--- config.mk ---
export PLATFORM = asap7
export DESIGN_NAME = data_memory_sized
export DESIGN_NICKNAME = d
export VERILOG_FILES = /design/src/rtl/data_memory_pkg.sv /design/src/rtl/mem_load_align.sv /design/src/rtl/data_memory_sized.sv
export SDC_FILE = /design/constraint.sdc
export NUM_CORES = 1
export LEC_CHECK = 0
export BUFFER_PORTS_ARGS = -buffer_cell BUFx2_ASAP7_75t_R
export CAP_MARGIN = 25
export CELL_PAD_IN_SITES_DETAIL_PLACEMENT = 0
export CELL_PAD_IN_SITES_GLOBAL_PLACEMENT = 1
export CORE_MARGIN = 2.5
export CORE_UTILIZATION = 44
export CORNER = TC
export DETAILED_ROUTE_END_ITERATION = 10
export PLACE_DENSITY = 0.93
export SETUP_SLACK_MARGIN = 20.0
export SLEW_MARGIN = 20
export SYNTH_ARGS = -nofsm -noshare
export SYNTH_HDL_FRONTEND = slang
export SYNTH_SLANG_ARGS = --single-unit
--- constraint.sdc ---
# times in ps, capacitances in fF
create_clock -name i_clk -period 480 [get_ports i_clk]
set_clock_uncertainty 15 [all_clocks]
set_input_delay 24 -clock i_clk [delete_from_list [all_inputs] [get_ports i_clk]]
set_output_delay 24 -clock i_clk [all_outputs]
set_load 5 [all_outputs]
--- src/rtl/data_memory_pkg.sv ---
// Shared encodings for the sized data memory: access sizes and controller states.
package data_memory_pkg;

    localparam logic [1:0] SIZE_BYTE = 2'b00;
    localparam logic [1:0] SIZE_HALF = 2'b01;
    localparam logic [1:0] SIZE_WORD = 2'b10;
    localparam logic [1:0] SIZE_RSVD = 2'b11;

    typedef enum logic {
        ST_IDLE  = 1'b0,
        ST_FLUSH = 1'b1
    } state_e;

endpackage

--- src/rtl/mem_load_align.sv ---
// Load lane selection: picks the addressed byte/half/word out of a slot and
// extends it to the full slot width, signed or unsigned.
module mem_load_align
    import data_memory_pkg::*;
#(
    parameter  int SLOT_SIZE = 32,
    localparam int BYTES     = SLOT_SIZE / 8,
    localparam int OFS       = $clog2(BYTES)
) (
    input  logic [SLOT_SIZE-1:0] word_i,
    input  logic [OFS-1:0]       ofs_i,
    input  logic [1:0]           size_i,
    input  logic                 signed_i,
    output logic [SLOT_SIZE-1:0] data_o
);

    logic [SLOT_SIZE-1:0] shifted;

    // Little-endian: lane n sits at bits [8n+7:8n], so shifting right brings it to lane 0.
    assign shifted = word_i >> {ofs_i, 3'b000};

    // NOTE: combinational blocks assign a default first so no path leaves
    // data_o unassigned, which would otherwise infer a latch.
    always_comb begin
        data_o = word_i;
        case (size_i)
            SIZE_BYTE: data_o = signed_i ? SLOT_SIZE'($signed(shifted[7:0]))
                                         : SLOT_SIZE'(shifted[7:0]);
            SIZE_HALF: data_o = signed_i ? SLOT_SIZE'($signed(shifted[15:0]))
                                         : SLOT_SIZE'(shifted[15:0]);
            default:   data_o = word_i;
        endcase
    end

endmodule

--- src/rtl/data_memory_sized.sv ---
// Byte-addressable MEM-stage data memory: sized loads/stores with alignment
// checking, one-cycle registered reads, and a sequential flush engine.
module data_memory_sized
    import data_memory_pkg::*;
#(
    parameter  int ADDR_SIZE = 5,
    parameter  int SLOT_SIZE = 32,
    localparam int BYTES     = SLOT_SIZE / 8,
    localparam int HALVES    = BYTES / 2,
    localparam int OFS       = $clog2(BYTES),
    localparam int BADDR     = ADDR_SIZE + OFS,
    localparam int DEPTH     = 2 ** ADDR_SIZE
) (
    input  logic                       i_clk,
    input  logic                       i_reset,
    input  logic                       i_flush,
    input  logic                       i_req,
    input  logic                       i_wr_rd,
    input  logic [1:0]                 i_size,
    input  logic                       i_signed,
    input  logic [BADDR-1:0]           i_addr,
    input  logic [SLOT_SIZE-1:0]       i_data,
    output logic [SLOT_SIZE-1:0]       o_data,
    output logic                       o_valid,
    output logic                       o_error,
    output logic                       o_ready,
    output logic [DEPTH*SLOT_SIZE-1:0] o_bus_debug
);

    state_e               state_q, state_d;
    logic [ADDR_SIZE-1:0] cnt_q, cnt_d;
    logic [SLOT_SIZE-1:0] data_q, data_d;
    logic                 valid_q, valid_d;
    logic                 error_q, error_d;
    logic [SLOT_SIZE-1:0] mem_q [DEPTH];

    logic [ADDR_SIZE-1:0] word_idx;
    logic [OFS-1:0]       lane_ofs;
    logic [OFS-1:0]       half_lane;
    logic                 misaligned;
    logic                 req_taken;
    logic                 store_en;
    logic                 load_en;
    logic                 flush_we;
    logic [BYTES-1:0]     byte_en;
    logic [SLOT_SIZE-1:0] wr_mask;
    logic [SLOT_SIZE-1:0] wr_data;
    logic [SLOT_SIZE-1:0] rd_word;
    logic [SLOT_SIZE-1:0] load_val;

    assign word_idx  = i_addr[BADDR-1:OFS];
    assign lane_ofs  = i_addr[OFS-1:0];
    assign half_lane = lane_ofs & ~OFS'(1);
    assign rd_word   = mem_q[word_idx];

    always_comb begin
        misaligned = 1'b0;
        case (i_size)
            SIZE_HALF: misaligned = lane_ofs[0];
            SIZE_WORD: misaligned = (lane_ofs != '0);
            SIZE_RSVD: misaligned = 1'b1;
            default:   misaligned = 1'b0;
        endcase
    end

    // A flush in IDLE takes priority and silently swallows any concurrent request.
    assign req_taken = i_req && (state_q == ST_IDLE) && !i_flush;
    assign store_en  = req_taken && !misaligned && i_wr_rd;
    assign load_en   = req_taken && !misaligned && !i_wr_rd;

    // ---------------- FSM: state register ----------------
    // NOTE: clocked state is updated with non-blocking assignments so every
    // register samples pre-edge values regardless of block ordering.
    always_ff @(posedge i_clk) begin
        if (!i_reset) begin
            state_q <= ST_FLUSH;
            cnt_q   <= '0;
        end else begin
            state_q <= state_d;
            cnt_q   <= cnt_d;
        end
    end

    // ---------------- FSM: next-state logic ----------------
    always_comb begin
        state_d = state_q;
        cnt_d   = cnt_q;
        case (state_q)
            ST_FLUSH: begin
                cnt_d = cnt_q + ADDR_SIZE'(1);
                if (cnt_q == '1) begin
                    state_d = ST_IDLE;
                end
            end
            default: begin
                if (i_flush) begin
                    state_d = ST_FLUSH;
                    cnt_d   = '0;
                end
            end
        endcase
    end

    // ---------------- FSM: outputs ----------------
    always_comb begin
        o_ready  = (state_q == ST_IDLE);
        flush_we = (state_q == ST_FLUSH);
        valid_d  = load_en;
        error_d  = req_taken && misaligned;
        data_d   = load_en ? load_val : data_q;
    end

    always_ff @(posedge i_clk) begin
        if (!i_reset) begin
            data_q  <= '0;
            valid_q <= 1'b0;
            error_q <= 1'b0;
        end else begin
            data_q  <= data_d;
            valid_q <= valid_d;
            error_q <= error_d;
        end
    end

    // Store lane merge: replicate the right-aligned data across the slot and
    // let the byte enables pick which lanes actually change.
    always_comb begin
        byte_en = '0;
        wr_data = i_data;
        case (i_size)
            SIZE_BYTE: begin
                byte_en[lane_ofs] = 1'b1;
                wr_data           = {BYTES{i_data[7:0]}};
            end
            SIZE_HALF: begin
                byte_en[half_lane]            = 1'b1;
                byte_en[half_lane | OFS'(1)]  = 1'b1;
                wr_data                       = {HALVES{i_data[15:0]}};
            end
            SIZE_WORD: byte_en = '1;
            default:   byte_en = '0;
        endcase
        for (int b = 0; b < BYTES; b++) begin
            wr_mask[b*8 +: 8] = {8{byte_en[b]}};
        end
    end

    // NOTE: the array has no reset branch; it is cleared by the flush engine
    // instead, which keeps it mappable to plain RAM.
    always_ff @(posedge i_clk) begin
        if (i_reset) begin
            if (flush_we) begin
                mem_q[cnt_q] <= '0;
            end else if (store_en) begin
                mem_q[word_idx] <= (rd_word & ~wr_mask) | (wr_data & wr_mask);
            end
        end
    end

    mem_load_align #(
        .SLOT_SIZE (SLOT_SIZE)
    ) u_load_align (
        .word_i   (rd_word),
        .ofs_i    (lane_ofs),
        .size_i   (i_size),
        .signed_i (i_signed),
        .data_o   (load_val)
    );

    always_comb begin
        for (int k = 0; k < DEPTH; k++) begin
            o_bus_debug[k*SLOT_SIZE +: SLOT_SIZE] = mem_q[k];
        end
    end

    assign o_data  = data_q;
    assign o_valid = valid_q;
    assign o_error = error_q;

endmodule

--- asap7_excerpts/config.mk ---
# Some lines of asap7/config.mk
# A value set with ?= is a default, which the design's own settings replace.
export DONT_USE_CELLS          = *x1p*_ASAP7* *xp*_ASAP7*
export DONT_USE_CELLS          += SDF* ICG*
export PLACE_DENSITY ?= 0.60
export MIN_ROUTING_LAYER       ?= M2
export MIN_CLK_ROUTING_LAYER   ?= M4
export MAX_ROUTING_LAYER       ?= M7
--- asap7_excerpts/tech.lef ---
# Some lines of asap7/lef/asap7_tech_1x_201209.lef
LAYER M2
  TYPE ROUTING ;
  DIRECTION HORIZONTAL ;
  WIDTH 0.018 ;
  PITCH 0.045 0.036 ;
END M2
LAYER M3
  TYPE ROUTING ;
  DIRECTION VERTICAL ;
  PITCH 0.036 ;
  WIDTH 0.018 ;
END M3
LAYER M4
  TYPE ROUTING ;
  DIRECTION HORIZONTAL ;
  PITCH 0.048 ;
  WIDTH 0.024 ;
END M4
LAYER M5
  TYPE ROUTING ;
  DIRECTION VERTICAL ;
  PITCH 0.048 ;
  WIDTH 0.024 ;
END M5
LAYER M6
  TYPE ROUTING ;
  DIRECTION HORIZONTAL ;
  PITCH 0.064 ;
  WIDTH 0.032 ;
END M6
LAYER M7
  TYPE ROUTING ;
  DIRECTION VERTICAL ;
  PITCH 0.064 ;
  WIDTH 0.032 ;
  TYPE ROUTING ;
  DIRECTION VERTICAL ;
END M7
# Some lines of asap7/lef/asap7sc7p5t_28_R_1x_220121a.lef
SITE asap7sc7p5t
  CLASS CORE ;
  SIZE 0.054 BY 0.270 ;
END asap7sc7p5t
--- asap7_excerpts/setRC.tcl ---
# Some lines of asap7/setRC.tcl
# kohm/um and fF/um, for estimates until the routed wires are extracted.
set_layer_rc -layer M2 -resistance 4.62311E-02 -capacitance 1.84542E-01
set_layer_rc -layer M3 -resistance 3.63251E-02 -capacitance 1.53955E-01
set_layer_rc -layer M4 -resistance 2.03083E-02 -capacitance 1.89434E-01
set_layer_rc -layer M5 -resistance 1.93005E-02 -capacitance 1.71593E-01
set_layer_rc -layer M6 -resistance 1.18619E-02 -capacitance 1.76146E-01
set_layer_rc -layer M7 -resistance 1.25311E-02 -capacitance 1.47030E-01
set_wire_rc -signal -resistance 3.23151E-02 -capacitance 1.73323E-01
set_wire_rc -clock -resistance 5.13971E-02 -capacitance 1.44549E-01
--- asap7_excerpts/cells.lib ---
/* Parts of the Liberty data used for synthesis and timing (excerpt, values as in the source). It
   holds, for a selection of cell families, the type with the most instances after synthesis of run
   1. Some cells of the worst setup path after layout of run 1 are included. Some of that path's
   arcs have their delay table, with only the index points near the path's slews and loads. Of an
   arc's conditions, only those that set its delay on the path are kept. All files have the units
   and conditions of the first. Everything else is left out. */
/* asap7/lib/NLDM/asap7sc7p5t_AO_RVT_TT_nldm_211120.lib.gz */
library (asap7sc7p5t_AO_RVT_TT_nldm_211120) {
  delay_model : table_lookup;
  capacitive_load_unit (1,ff);
  leakage_power_unit : "1pW";
  time_unit : "1ps";
  voltage_unit : "1V";
  nom_temperature : 25;
  nom_voltage : 0.7;
  operating_conditions (PVT_0P7V_25C) {
    process : 1;
    temperature : 25;
    voltage : 0.7;
  }
  lu_table_template (delay_template_7x7_x1) {
    variable_1 : input_net_transition;
    variable_2 : total_output_net_capacitance;
  }
  cell (AO21x1_ASAP7_75t_R) {
    area : 0.08748;
    leakage_power () {
      value : 121.333;
    }
    pin (Y) {
      direction : output;
      function : "(A1 * A2) + (B)";
      timing () {
        related_pin : "B";
        timing_sense : positive_unate;
        timing_type : combinational;
        when : "(!A1 * A2)";
        cell_fall (delay_template_7x7_x1) {
          index_1 ("10, 20, 40");
          index_2 ("0.72, 1.44");
          values ( \
            "22.0584, 25.1099", \
            "24.6174, 27.6486", \
            "28.9417, 32.0751" \
          );
        }
      }
    }
    pin (A1) {
      direction : input;
      capacitance : 0.556025;
    }
    pin (A2) {
      direction : input;
      capacitance : 0.57002;
    }
    pin (B) {
      direction : input;
      capacitance : 0.570737;
    }
  }
}
/* asap7/lib/NLDM/asap7sc7p5t_INVBUF_RVT_TT_nldm_220122.lib.gz */
library (asap7sc7p5t_INVBUF_RVT_TT_nldm_211120) {
  lu_table_template (delay_template_7x7_x1) {
    variable_1 : input_net_transition;
    variable_2 : total_output_net_capacitance;
  }
  cell (BUFx2_ASAP7_75t_R) {
    area : 0.0729;
    pin (Y) {
      direction : output;
      function : "A";
      timing () {
        related_pin : "A";
        timing_sense : positive_unate;
        timing_type : combinational;
        cell_fall (delay_template_7x7_x1) {
          index_1 ("5, 10");
          index_2 ("1.44, 2.88, 5.76");
          values ( \
            "18.469, 21.5177, 26.7805", \
            "20.1543, 23.2247, 28.4881" \
          );
        }
      }
    }
    pin (A) {
      direction : input;
      capacitance : 0.534279;
    }
  }
  cell (INVx1_ASAP7_75t_R) {
    area : 0.04374;
    leakage_power () {
      value : 51.1588;
    }
    pin (Y) {
      direction : output;
      function : "!A";
      timing () {
        related_pin : "A";
        timing_sense : negative_unate;
        timing_type : combinational;
        cell_rise (delay_template_7x7_x1) {
          index_1 ("10, 20");
          index_2 ("1.44, 2.88, 5.76, 11.52");
          values ( \
            "11.6159, 17.3129, 28.738, 51.4415", \
            "15.2686, 21.1646, 32.4575, 55.0418" \
          );
        }
      }
    }
    pin (A) {
      direction : input;
      capacitance : 0.619928;
    }
  }
}
/* asap7/lib/NLDM/asap7sc7p5t_SIMPLE_RVT_TT_nldm_211120.lib.gz */
library (asap7sc7p5t_SIMPLE_RVT_TT_nldm_211120) {
  lu_table_template (delay_template_7x7_x1) {
    variable_1 : input_net_transition;
    variable_2 : total_output_net_capacitance;
  }
  cell (AND3x1_ASAP7_75t_R) {
    area : 0.08748;
    pin (Y) {
      direction : output;
      function : "(A * B * C)";
      timing () {
        related_pin : "A";
        timing_sense : positive_unate;
        timing_type : combinational;
        cell_rise (delay_template_7x7_x1) {
          index_1 ("40, 80, 160");
          index_2 ("1.44, 2.88");
          values ( \
            "34.7693, 41.3084", \
            "41.366, 47.9587", \
            "50.8046, 57.4809" \
          );
        }
      }
    }
    pin (A) {
      direction : input;
      capacitance : 0.589755;
    }
    pin (B) {
      direction : input;
      capacitance : 0.553015;
    }
    pin (C) {
      direction : input;
      capacitance : 0.55229;
    }
  }
  cell (AND5x1_ASAP7_75t_R) {
    area : 0.11664;
    pin (Y) {
      direction : output;
      function : "(A * B * C * D * E)";
      timing () {
        related_pin : "B";
        timing_sense : positive_unate;
        timing_type : combinational;
        cell_rise (delay_template_7x7_x1) {
          index_1 ("20, 40");
          index_2 ("5.76, 11.52, 23.04");
          values ( \
            "60.5569, 84.0896, 129.775", \
            "64.9931, 88.5397, 134.219" \
          );
        }
      }
    }
    pin (A) {
      direction : input;
      capacitance : 0.515454;
    }
    pin (B) {
      direction : input;
      capacitance : 0.467662;
    }
    pin (C) {
      direction : input;
      capacitance : 0.466734;
    }
    pin (D) {
      direction : input;
      capacitance : 0.468173;
    }
    pin (E) {
      direction : input;
      capacitance : 0.505024;
    }
  }
  cell (NOR2x1_ASAP7_75t_R) {
    area : 0.08748;
    leakage_power () {
      value : 82.0628;
    }
    pin (Y) {
      direction : output;
      function : "(!A * !B)";
      timing () {
        related_pin : "B";
        timing_sense : negative_unate;
        timing_type : combinational;
        cell_fall (delay_template_7x7_x1) {
          index_1 ("160, 320");
          index_2 ("0.72, 1.44, 2.88");
          values ( \
            "26.9752, 34.8514, 47.2917", \
            "36.3657, 47.0843, 63.6853" \
          );
        }
      }
    }
    pin (A) {
      direction : input;
      capacitance : 1.00136;
    }
    pin (B) {
      direction : input;
      capacitance : 1.01718;
    }
  }
}
Cells and area after synthesis of run 1, for the excerpt's cell types:

Cells by type
* AO21x1: count 1147, area of all instances 100.340 um2
* NOR2x1: count 1113, area of all instances 97.365 um2
* INVx1: count 1091, area of all instances 47.720 um2
* BUFx2: count 291, area of all instances 21.214 um2
* AND3x1: count 33, area of all instances 2.887 um2
* AND5x1: count 3, area of all instances 0.350 um2
* other types (28): count 2837, area of all instances 489.626 um2
* total: count 6515, area of all instances 759.501 um2

Worst setup path after layout of run 1, arc by arc:

Loads are pin plus wire capacitance. Wire resistance can move a delay away from a plain table lookup.

* path type: input to register
* input arrival: 24.0 ps

Arc by arc
* BUFx2: arc A->Y, transitions fall->fall, wire delay to the input 0.1 ps, input slew 0.2 ps, load capacitance 1.37 fF, arc delay 16.6 ps, output arrival 40.7 ps
* BUFx2: arc A->Y, transitions fall->fall, wire delay to the input 0.2 ps, input slew 9.4 ps, load capacitance 1.41 fF, arc delay 19.8 ps, output arrival 60.7 ps
* BUFx2: arc A->Y, transitions fall->fall, wire delay to the input 0.3 ps, input slew 9.6 ps, load capacitance 1.52 fF, arc delay 20.1 ps, output arrival 81.1 ps
* BUFx2: arc A->Y, transitions fall->fall, wire delay to the input 0.3 ps, input slew 10.0 ps, load capacitance 1.23 fF, arc delay 19.7 ps, output arrival 101.0 ps
* BUFx2: arc A->Y, transitions fall->fall, wire delay to the input 0.1 ps, input slew 8.9 ps, load capacitance 0.64 fF, arc delay 18.1 ps, output arrival 119.2 ps
* BUFx2: arc A->Y, transitions fall->fall, wire delay to the input 0.0 ps, input slew 6.9 ps, load capacitance 3.39 fF, arc delay 23.0 ps, output arrival 142.3 ps
* INVx1: arc A->Y, transitions fall->rise, wire delay to the input 0.2 ps, input slew 16.5 ps, load capacitance 4.01 fF, arc delay 24.1 ps, output arrival 166.5 ps
* AND5x1: arc B->Y, transitions rise->rise, wire delay to the input 0.3 ps, input slew 39.6 ps, load capacitance 3.47 fF, arc delay 55.3 ps, output arrival 222.1 ps
* AND2x2: arc B->Y, transitions rise->rise, wire delay to the input 0.5 ps, input slew 40.4 ps, load capacitance 6.03 fF, arc delay 39.5 ps, output arrival 262.0 ps
* AO32x1: arc A3->Y, transitions rise->rise, wire delay to the input 0.8 ps, input slew 32.9 ps, load capacitance 8.34 fF, arc delay 59.2 ps, output arrival 321.9 ps
* AND3x1: arc A->Y, transitions rise->rise, wire delay to the input 0.2 ps, input slew 83.2 ps, load capacitance 2.24 fF, arc delay 45.3 ps, output arrival 367.4 ps
* BUFx6f: arc A->Y, transitions rise->rise, wire delay to the input 0.2 ps, input slew 27.3 ps, load capacitance 48.76 fF, arc delay 28.7 ps, output arrival 396.4 ps
* NOR2x1: arc B->Y, transitions rise->fall, wire delay to the input 61.7 ps, input slew 199.6 ps, load capacitance 0.75 fF, arc delay 29.6 ps, output arrival 487.7 ps
* AO21x1: arc B->Y, transitions fall->fall, wire delay to the input 0.1 ps, input slew 34.7 ps, load capacitance 0.64 fF, arc delay 27.4 ps, output arrival 515.2 ps

* arrival time: 515.3 ps
* required time: 561.0 ps
* path slack: 45.7 ps

==> flow_metrics.env, run 1 <==
export IMPL_synth_cells=6515
export IMPL_fin_util=0.505
export IMPL_drc_errors=0
export IMPL_path_clk_slew_ps=20
export IMPL_fmax_mhz=2300
export IMPL_finalSetupViolations=0
export IMPL_vias_per_cell=8.09
export IMPL_grt_max_degree=74
export IMPL_drt_m2_wl_um=8840
export IMPL_power_density_nw_per_um2=7410
export IMPL_yosys_warnings=1
export IMPL_syn2layout_area_growth_pct=13.8
export IMPL_cts_tree="done"
export IMPL_hold_start="i_data[27]"
export IMPL_report_final_slew_viol_count=0
export IMPL_synth_distinct_cells=34
export IMPL_avgSynthCellArea_sq_um=0.117
export IMPL_critical_path_class="input port to flop"
export IMPL_hold_path_class="input port to flop"
export IMPL_cpMaxStageDelayCell="AO32x1"
export IMPL_cts_sinks=1064
export IMPL_die_area_sq_um=2170
export IMPL_grt_pass1_vias=53852
export IMPL_maxCapViolations=0
export IMPL_grt_remaining_overflow=0
export IMPL_dr_wl_m4_um=5830
export IMPL_grt_usage=0.153
export IMPL_async_flop_share=0
export IMPL_cts_setup_buffers=0
export IMPL_fin_nets=7484
export IMPL_cpPeakStageDelay_ps=59
export IMPL_seq_area_frac_synth=0.409
export IMPL_combPwrFrac=0.208
export IMPL_port_buffers=1105
export IMPL_p_clk_frac=0.312
export IMPL_clk_path_buf_depth=3
export IMPL_pwr_share_seq=0.480
export IMPL_cts_hold_buf=35
export IMPL_initial_core_util=0.443
export IMPL_rows=153
export IMPL_cp_required_ps=561
export IMPL_antenna_cells=0
export IMPL_drive_gt1_frac=0.304
export IMPL_wl_um=29300
export IMPL_grt_pass1_wl_um=39200
export IMPL_peakVddDrop_uv=3580
export IMPL_dr_pass1_iters=6
export IMPL_cts_buffers=57
export IMPL_finalHoldViolCount=0
export IMPL_worstSetupEndpointType="flop"
export IMPL_period_needed_ps=434
export IMPL_ant_nets=0
export IMPL_core_sq_um=1710
export IMPL_place_area_sq_um=836
export IMPL_status="complete, no violations"
export IMPL_synth_nets=6562
export IMPL_syn_cell_area_sq_um=760
export IMPL_drtIter0Drc=1626
export IMPL_startpoint_type="input port"
export IMPL_root_buffer="BUFx8"
export IMPL_grt_setup_unrepaired="false"
export IMPL_p_sw_frac=0.300
export IMPL_dieHeight_um=46.5
export IMPL_io_pins=1106
export IMPL_num_vias=63652
export IMPL_clkLatencyLatePin_ps=119
export IMPL_wl_m3_um=12900
export IMPL_tightest_slew_ps=200
export IMPL_tns_ps=0
export IMPL_cts_max_level=2
export IMPL_post_cts_resized=0
export IMPL_p_sw_mw=1.92
export IMPL_drt_wirelength_per_cell_um=3.72
export IMPL_post_dp_hpwl_um=23200
export IMPL_startpoint="i_flush"
export IMPL_critPathArrivalTime_ps=515
export IMPL_crit_reg2reg_launch="flush_we$_SDFF_PN1_"
export IMPL_p_leak_nw=882
export IMPL_cp_cell_sequence="BUFx2 -> BUFx2 -> BUFx2 -> BUFx2 -> BUFx2 -> BUFx2 -> INVx1 -> AND5x1 -> AND2x2 -> AO32x1 -> AND3x1 -> BUFx6f -> NOR2x1 -> AO21x1"
export IMPL_cpMostUsedCell="BUFx2"
export IMPL_ys_flop_type="DFFHQNx1"
export IMPL_cp_max_fo=44
export IMPL_synth_seq_cells=1064
export IMPL_internal_power_mw=4.48
export IMPL_gp_congestion=0.647
export IMPL_post_route_period_util=0.905
export IMPL_fp_dieW_um=46.5
export IMPL_slew_headroom=0.376
export IMPL_fin_area_sq_um=864
cells by family after synthesis:
family / Yosys count / share of synthesized area
xor gates and xnor gates: 2 / 0.000422
DFF: 1064 / 0.409
AOI/OAI and AO/OA: 1857 / 0.243
and+or+nand+nor: 1946 / 0.225
buffers and inverters: 1646 / 0.124
stage by stage:
step | hold slack, ps | power, mW | setup WS, ps | instances
2_1_floorplan | 15.5 | 4.11 | 67.3 | 6515
3_3_place_gp | 41.1 | 4.48 | 20.7 | 7726
3_5_place_dp | 40.6 | 4.49 | 16.5 | 7726
4_1_cts | 0.324 | 6.40 | 68.1 | 7868
5_1_grt | 3.30 | 6.51 | 46.6 | 7868
6_report | 9.84 | 6.41 | 45.7 | 7868
final cells by class:
class                           instances  area [sq um]
Fill cell                            8786           849
Multi-Input combinational cell       3805           355
Sequential cell                      1064           310
Timing Repair Buffer                 1417           114
Inverter                             1092          47.9
Clock buffer                           89          23.3
Tap cell                              383          11.2
Clock inverter                         18          2.01
critical path, delay by kind of cell:
family                 cells  cell delay [ps]
AND/OR/NAND/NOR            4              170
AO/OA/AOI/OAI              2               87
buffers and inverters      8              170
path summary, 6_finish.rpt:
kind,to,slack (ps),cells past startpoint
max,mem_q[19][22]$_DFFE_PP_,46,14
min,mem_q[22][27]$_DFFE_PP_,10,5
max reg2reg,mem_q[19][22]$_DFFE_PP_,50,8
min reg2reg,mem_q[17][10]$_DFFE_PP_,56,2
metal layers:
layer	vias up	track usage	share of wire
M3	6251	0.292	0.44
M6	0	0	0.00072
M7	-	0	0
M5	26	0.0497	0.057
M4	946	0.101	0.20
M1	22666	-	-
M2	33763	0.312	0.30
state kept, by name (all words and copies together), names as in the netlist:
register / cells
o_valid: 1
o_error: 1
flush_we: 1
o_data: 32
cnt_q: 5
mem_q: 1024
cells in the mapped netlist, drive strengths merged, types with 36 or more instances:
master	count	area [sq um]
AND2	51	4.52
INV	1092	47.8
NAND2	495	43.3
OR3	197	17.2
OA21	122	12.5
DFFHQN	1064	310
AO32	36	4.20
BUF	554	46.1
OA211	479	55.9
AO33	46	6.71
AO21	1147	100
NOR2	1113	97.4
power groups by stage:
| stage | clock, mW | combinational (mW) | sequential [mW] |
|---|---|---|---|
| finish | 2.00 | 1.33 | 3.08 |
| global route | 2.06 | 1.38 | 3.08 |
| CTS | 1.99 | 1.33 | 3.08 |
| detailed placement | 0 | 1.32 | 3.17 |
| global placement | 0 | 1.31 | 3.17 |
| floorplan | 0 | 0.966 | 3.14 |
placed cells by master (no fill, tap or decap), types with 33 or more instances in the layout:
| master | instances |
|---|---|
| AND2x2 | 50 |
| AND3x1 | 33 |
| AO21x1 | 1147 |
| AO32x1 | 36 |
| AO33x2 | 46 |
| BUFx16f | 54 |
| BUFx2 | 1144 |
| BUFx3 | 179 |
| BUFx6f | 86 |
| DFFHQNx1 | 1064 |
| INVx1 | 1088 |
| NAND2x1 | 495 |
| NOR2x1 | 1113 |
| OA211x2 | 479 |
| OA21x2 | 122 |
| OR3x1 | 196 |
No activity file was read; power rests on OpenSTA's default activity.
==> run 2, diff against run 1 <==
Settings changed: BUFFER_PORTS_ARGS -buffer_cell BUFx2_ASAP7_75t_R to -buffer_cell BUFx3_ASAP7_75t_R, GPL_ROUTABILITY_DRIVEN from default to 0.
==> run 2 against run 1 <==
  * First-iteration DRC count rose by 2.7%
  * Combinational power increased by 5%
  * Non-clock buffer count up 4
  * Via count grew 0.70%
  * Critical path depth fell by 6
  * Die area unchanged
  * Critical endpoint is now mem_q[25][0]$_DFFE_PP_
==> flow_metrics.env, run 2 (synthesis results as in run 1) <==
export IMPL_rows=153
export IMPL_place_inst=7722
export IMPL_hold_path_class="input port to flop"
export IMPL_cp_max_fo=22
export IMPL_fin_nets=7488
export IMPL_drt_m2_wl_um=8960
export IMPL_top_register="mem_q"
export IMPL_grt_pass1_wl_um=39400
export IMPL_cts_sinks=1064
export IMPL_critPathArrivalTime_ps=509
export IMPL_dr_pass1_iters=5
export IMPL_power_density_nw_per_um2=7400
export IMPL_drt_wirelength_per_cell_um=3.74
export IMPL_drtIter0Drc=1670
export IMPL_fmax_mhz=2310
export IMPL_startpoint_type="flop"
export IMPL_period_needed_ps=434
export IMPL_num_vias=64100
export IMPL_grt_remaining_overflow=0
export IMPL_core_sq_um=1710
export IMPL_cp_cell_sequence="AND5x1 -> NAND2x1 -> AO21x1 -> OA211x2 -> AND2x2 -> BUFx3 -> NOR2x1 -> AO21x1"
export IMPL_die_area_sq_um=2170
export IMPL_cts_setup_buffers=0
export IMPL_ant_nets=0
export IMPL_fin_ws_ps=46.4
export IMPL_cts_tree="done"
export IMPL_tightest_slew_ps=206
export IMPL_status="complete, no violations"
export IMPL_finalSetupViolations=0
export IMPL_grt_max_degree=85
export IMPL_wl_um=29400
export IMPL_worst_path_stages=8
export IMPL_path_clk_slew_ps=18
export IMPL_cpPeakStageDelay_ps=69
export IMPL_nFillCells=8804
export IMPL_maxCapViolations=0
export IMPL_tns_ps=0
export IMPL_post_route_period_util=0.903
export IMPL_reg2reg_depth=8
export IMPL_dr_wl_m4_um=5690
export IMPL_dieHeight_um=46.5
export IMPL_cp_required_ps=556
export IMPL_final_cells=7871
export IMPL_timing_critical_path_buf_inv=1
export IMPL_cpMaxStageDelayCell="OA211x2"
export IMPL_grt_pass1_vias=53939
export IMPL_initial_core_util=0.443
export IMPL_io_pins=1106
export IMPL_wl_m3_um=13100
export IMPL_grt_usage=0.154
export IMPL_syn2layout_area_growth_pct=16.2
export IMPL_fp_dieW_um=46.5
export IMPL_slew_headroom=0.355
export IMPL_mostFrequentLayoutCells="BUFx3, AO21x1, NOR2x1"
export IMPL_clkLatencyLatePin_ps=117
export IMPL_drive_gt1_frac=0.304
export IMPL_finalHoldViolCount=0
export IMPL_port_buffers=1105
export IMPL_antenna_cells=0
export IMPL_grt_setup_unrepaired="false"
export IMPL_post_dp_hpwl_um=23400
export IMPL_pre_cts_ws_ps=14.7
export IMPL_clk_path_buf_depth=3
export IMPL_critical_path_class="flop to flop"
export IMPL_root_buffer="BUFx8"
export IMPL_final_common_cell="BUFx3"
export IMPL_p_leak_nw=956
export IMPL_cp_top_family="compound AO/OA/AOI/OAI gates"
export IMPL_holdPathStages=5
export IMPL_peakVddDrop_uv=4090
export IMPL_vias_per_cell=8.14
export IMPL_reg2reg_setup_slack_ps=46
export IMPL_drc_errors=0
export IMPL_cts_buffers=57
export IMPL_largest_reg_flops=1024
export IMPL_cts_max_level=2
export IMPL_report_final_slew_viol_count=0
export IMPL_worstSetupEndpointType="flop"
export IMPL_cpMostUsedCell="AO21x1"
[run 2: final cells by class]
| class | instances | area [sq um] | area share |
|---|---|---|---|
| clock buffers | 87 | 24.2 | 0.0274 |
| clock inverters | 19 | 2.32 | 0.00263 |
| flip-flops and latches | 1064 | 310 | 0.352 |
| multi-input cells | 3805 | 355 | 0.403 |
| repair buffers | 1421 | 131 | 0.149 |
| inverters | 1092 | 47.9 | 0.0543 |
| well taps | 383 | 11.2 | 0.0127 |
[run 2: final timing paths]
check	end	from
max reg2reg	mem_q[25][0]$_DFFE_PP_	flush_we$_SDFF_PN1_
min reg2reg	mem_q[5][4]$_DFFE_PP_	mem_q[5][4]$_DFFE_PP_
min	mem_q[29][3]$_DFFE_PP_	i_data[3]
max	mem_q[25][0]$_DFFE_PP_	flush_we$_SDFF_PN1_
[run 2: power by group]
part,switching (mW),internal [mW]
clock,0.972,1.09
sequential,0.164,2.91
combinational,0.796,0.602
[run 2: per-stage QoR]
stage	hold slack (ps)	utilization	cell area, sq um	power (mW)
floorplan	15.5	-	760	4.11
global placement	38.0	0.498	853	4.54
detailed placement	37.8	0.498	853	4.55
CTS	0.654	0.515	882	6.52
global route	5.59	0.515	882	6.64
finish	12.4	0.515	882	6.53
[run 2: worst reg2reg max path: stages (launching register included)]
cell and delay [ps]:
DFFHQNx1 57, AND5x1 51, NAND2x1 30, AO21x1 65
OA211x2 70, AND2x2 31, BUFx3 39, NOR2x1 36
AO21x1 19
[run 2: routing by layer]
layer | vias up | global-route usage | share of wire
M1 | 22673 | - | -
M5 | 34 | 0.0455 | 0.053
M3 | 6365 | 0.297 | 0.45
M2 | 34079 | 0.319 | 0.30
M7 | - | 0.00138 | 0.0010
M6 | 8 | 0.00192 | 0.0017
M4 | 941 | 0.0934 | 0.19
[run 2: what timing repair did]
item,CTS,global route
hold buffers,43,0
hold endpoints to repair,378,0
gates resized for setup,0,0
endpoints found under the setup margin,0,0
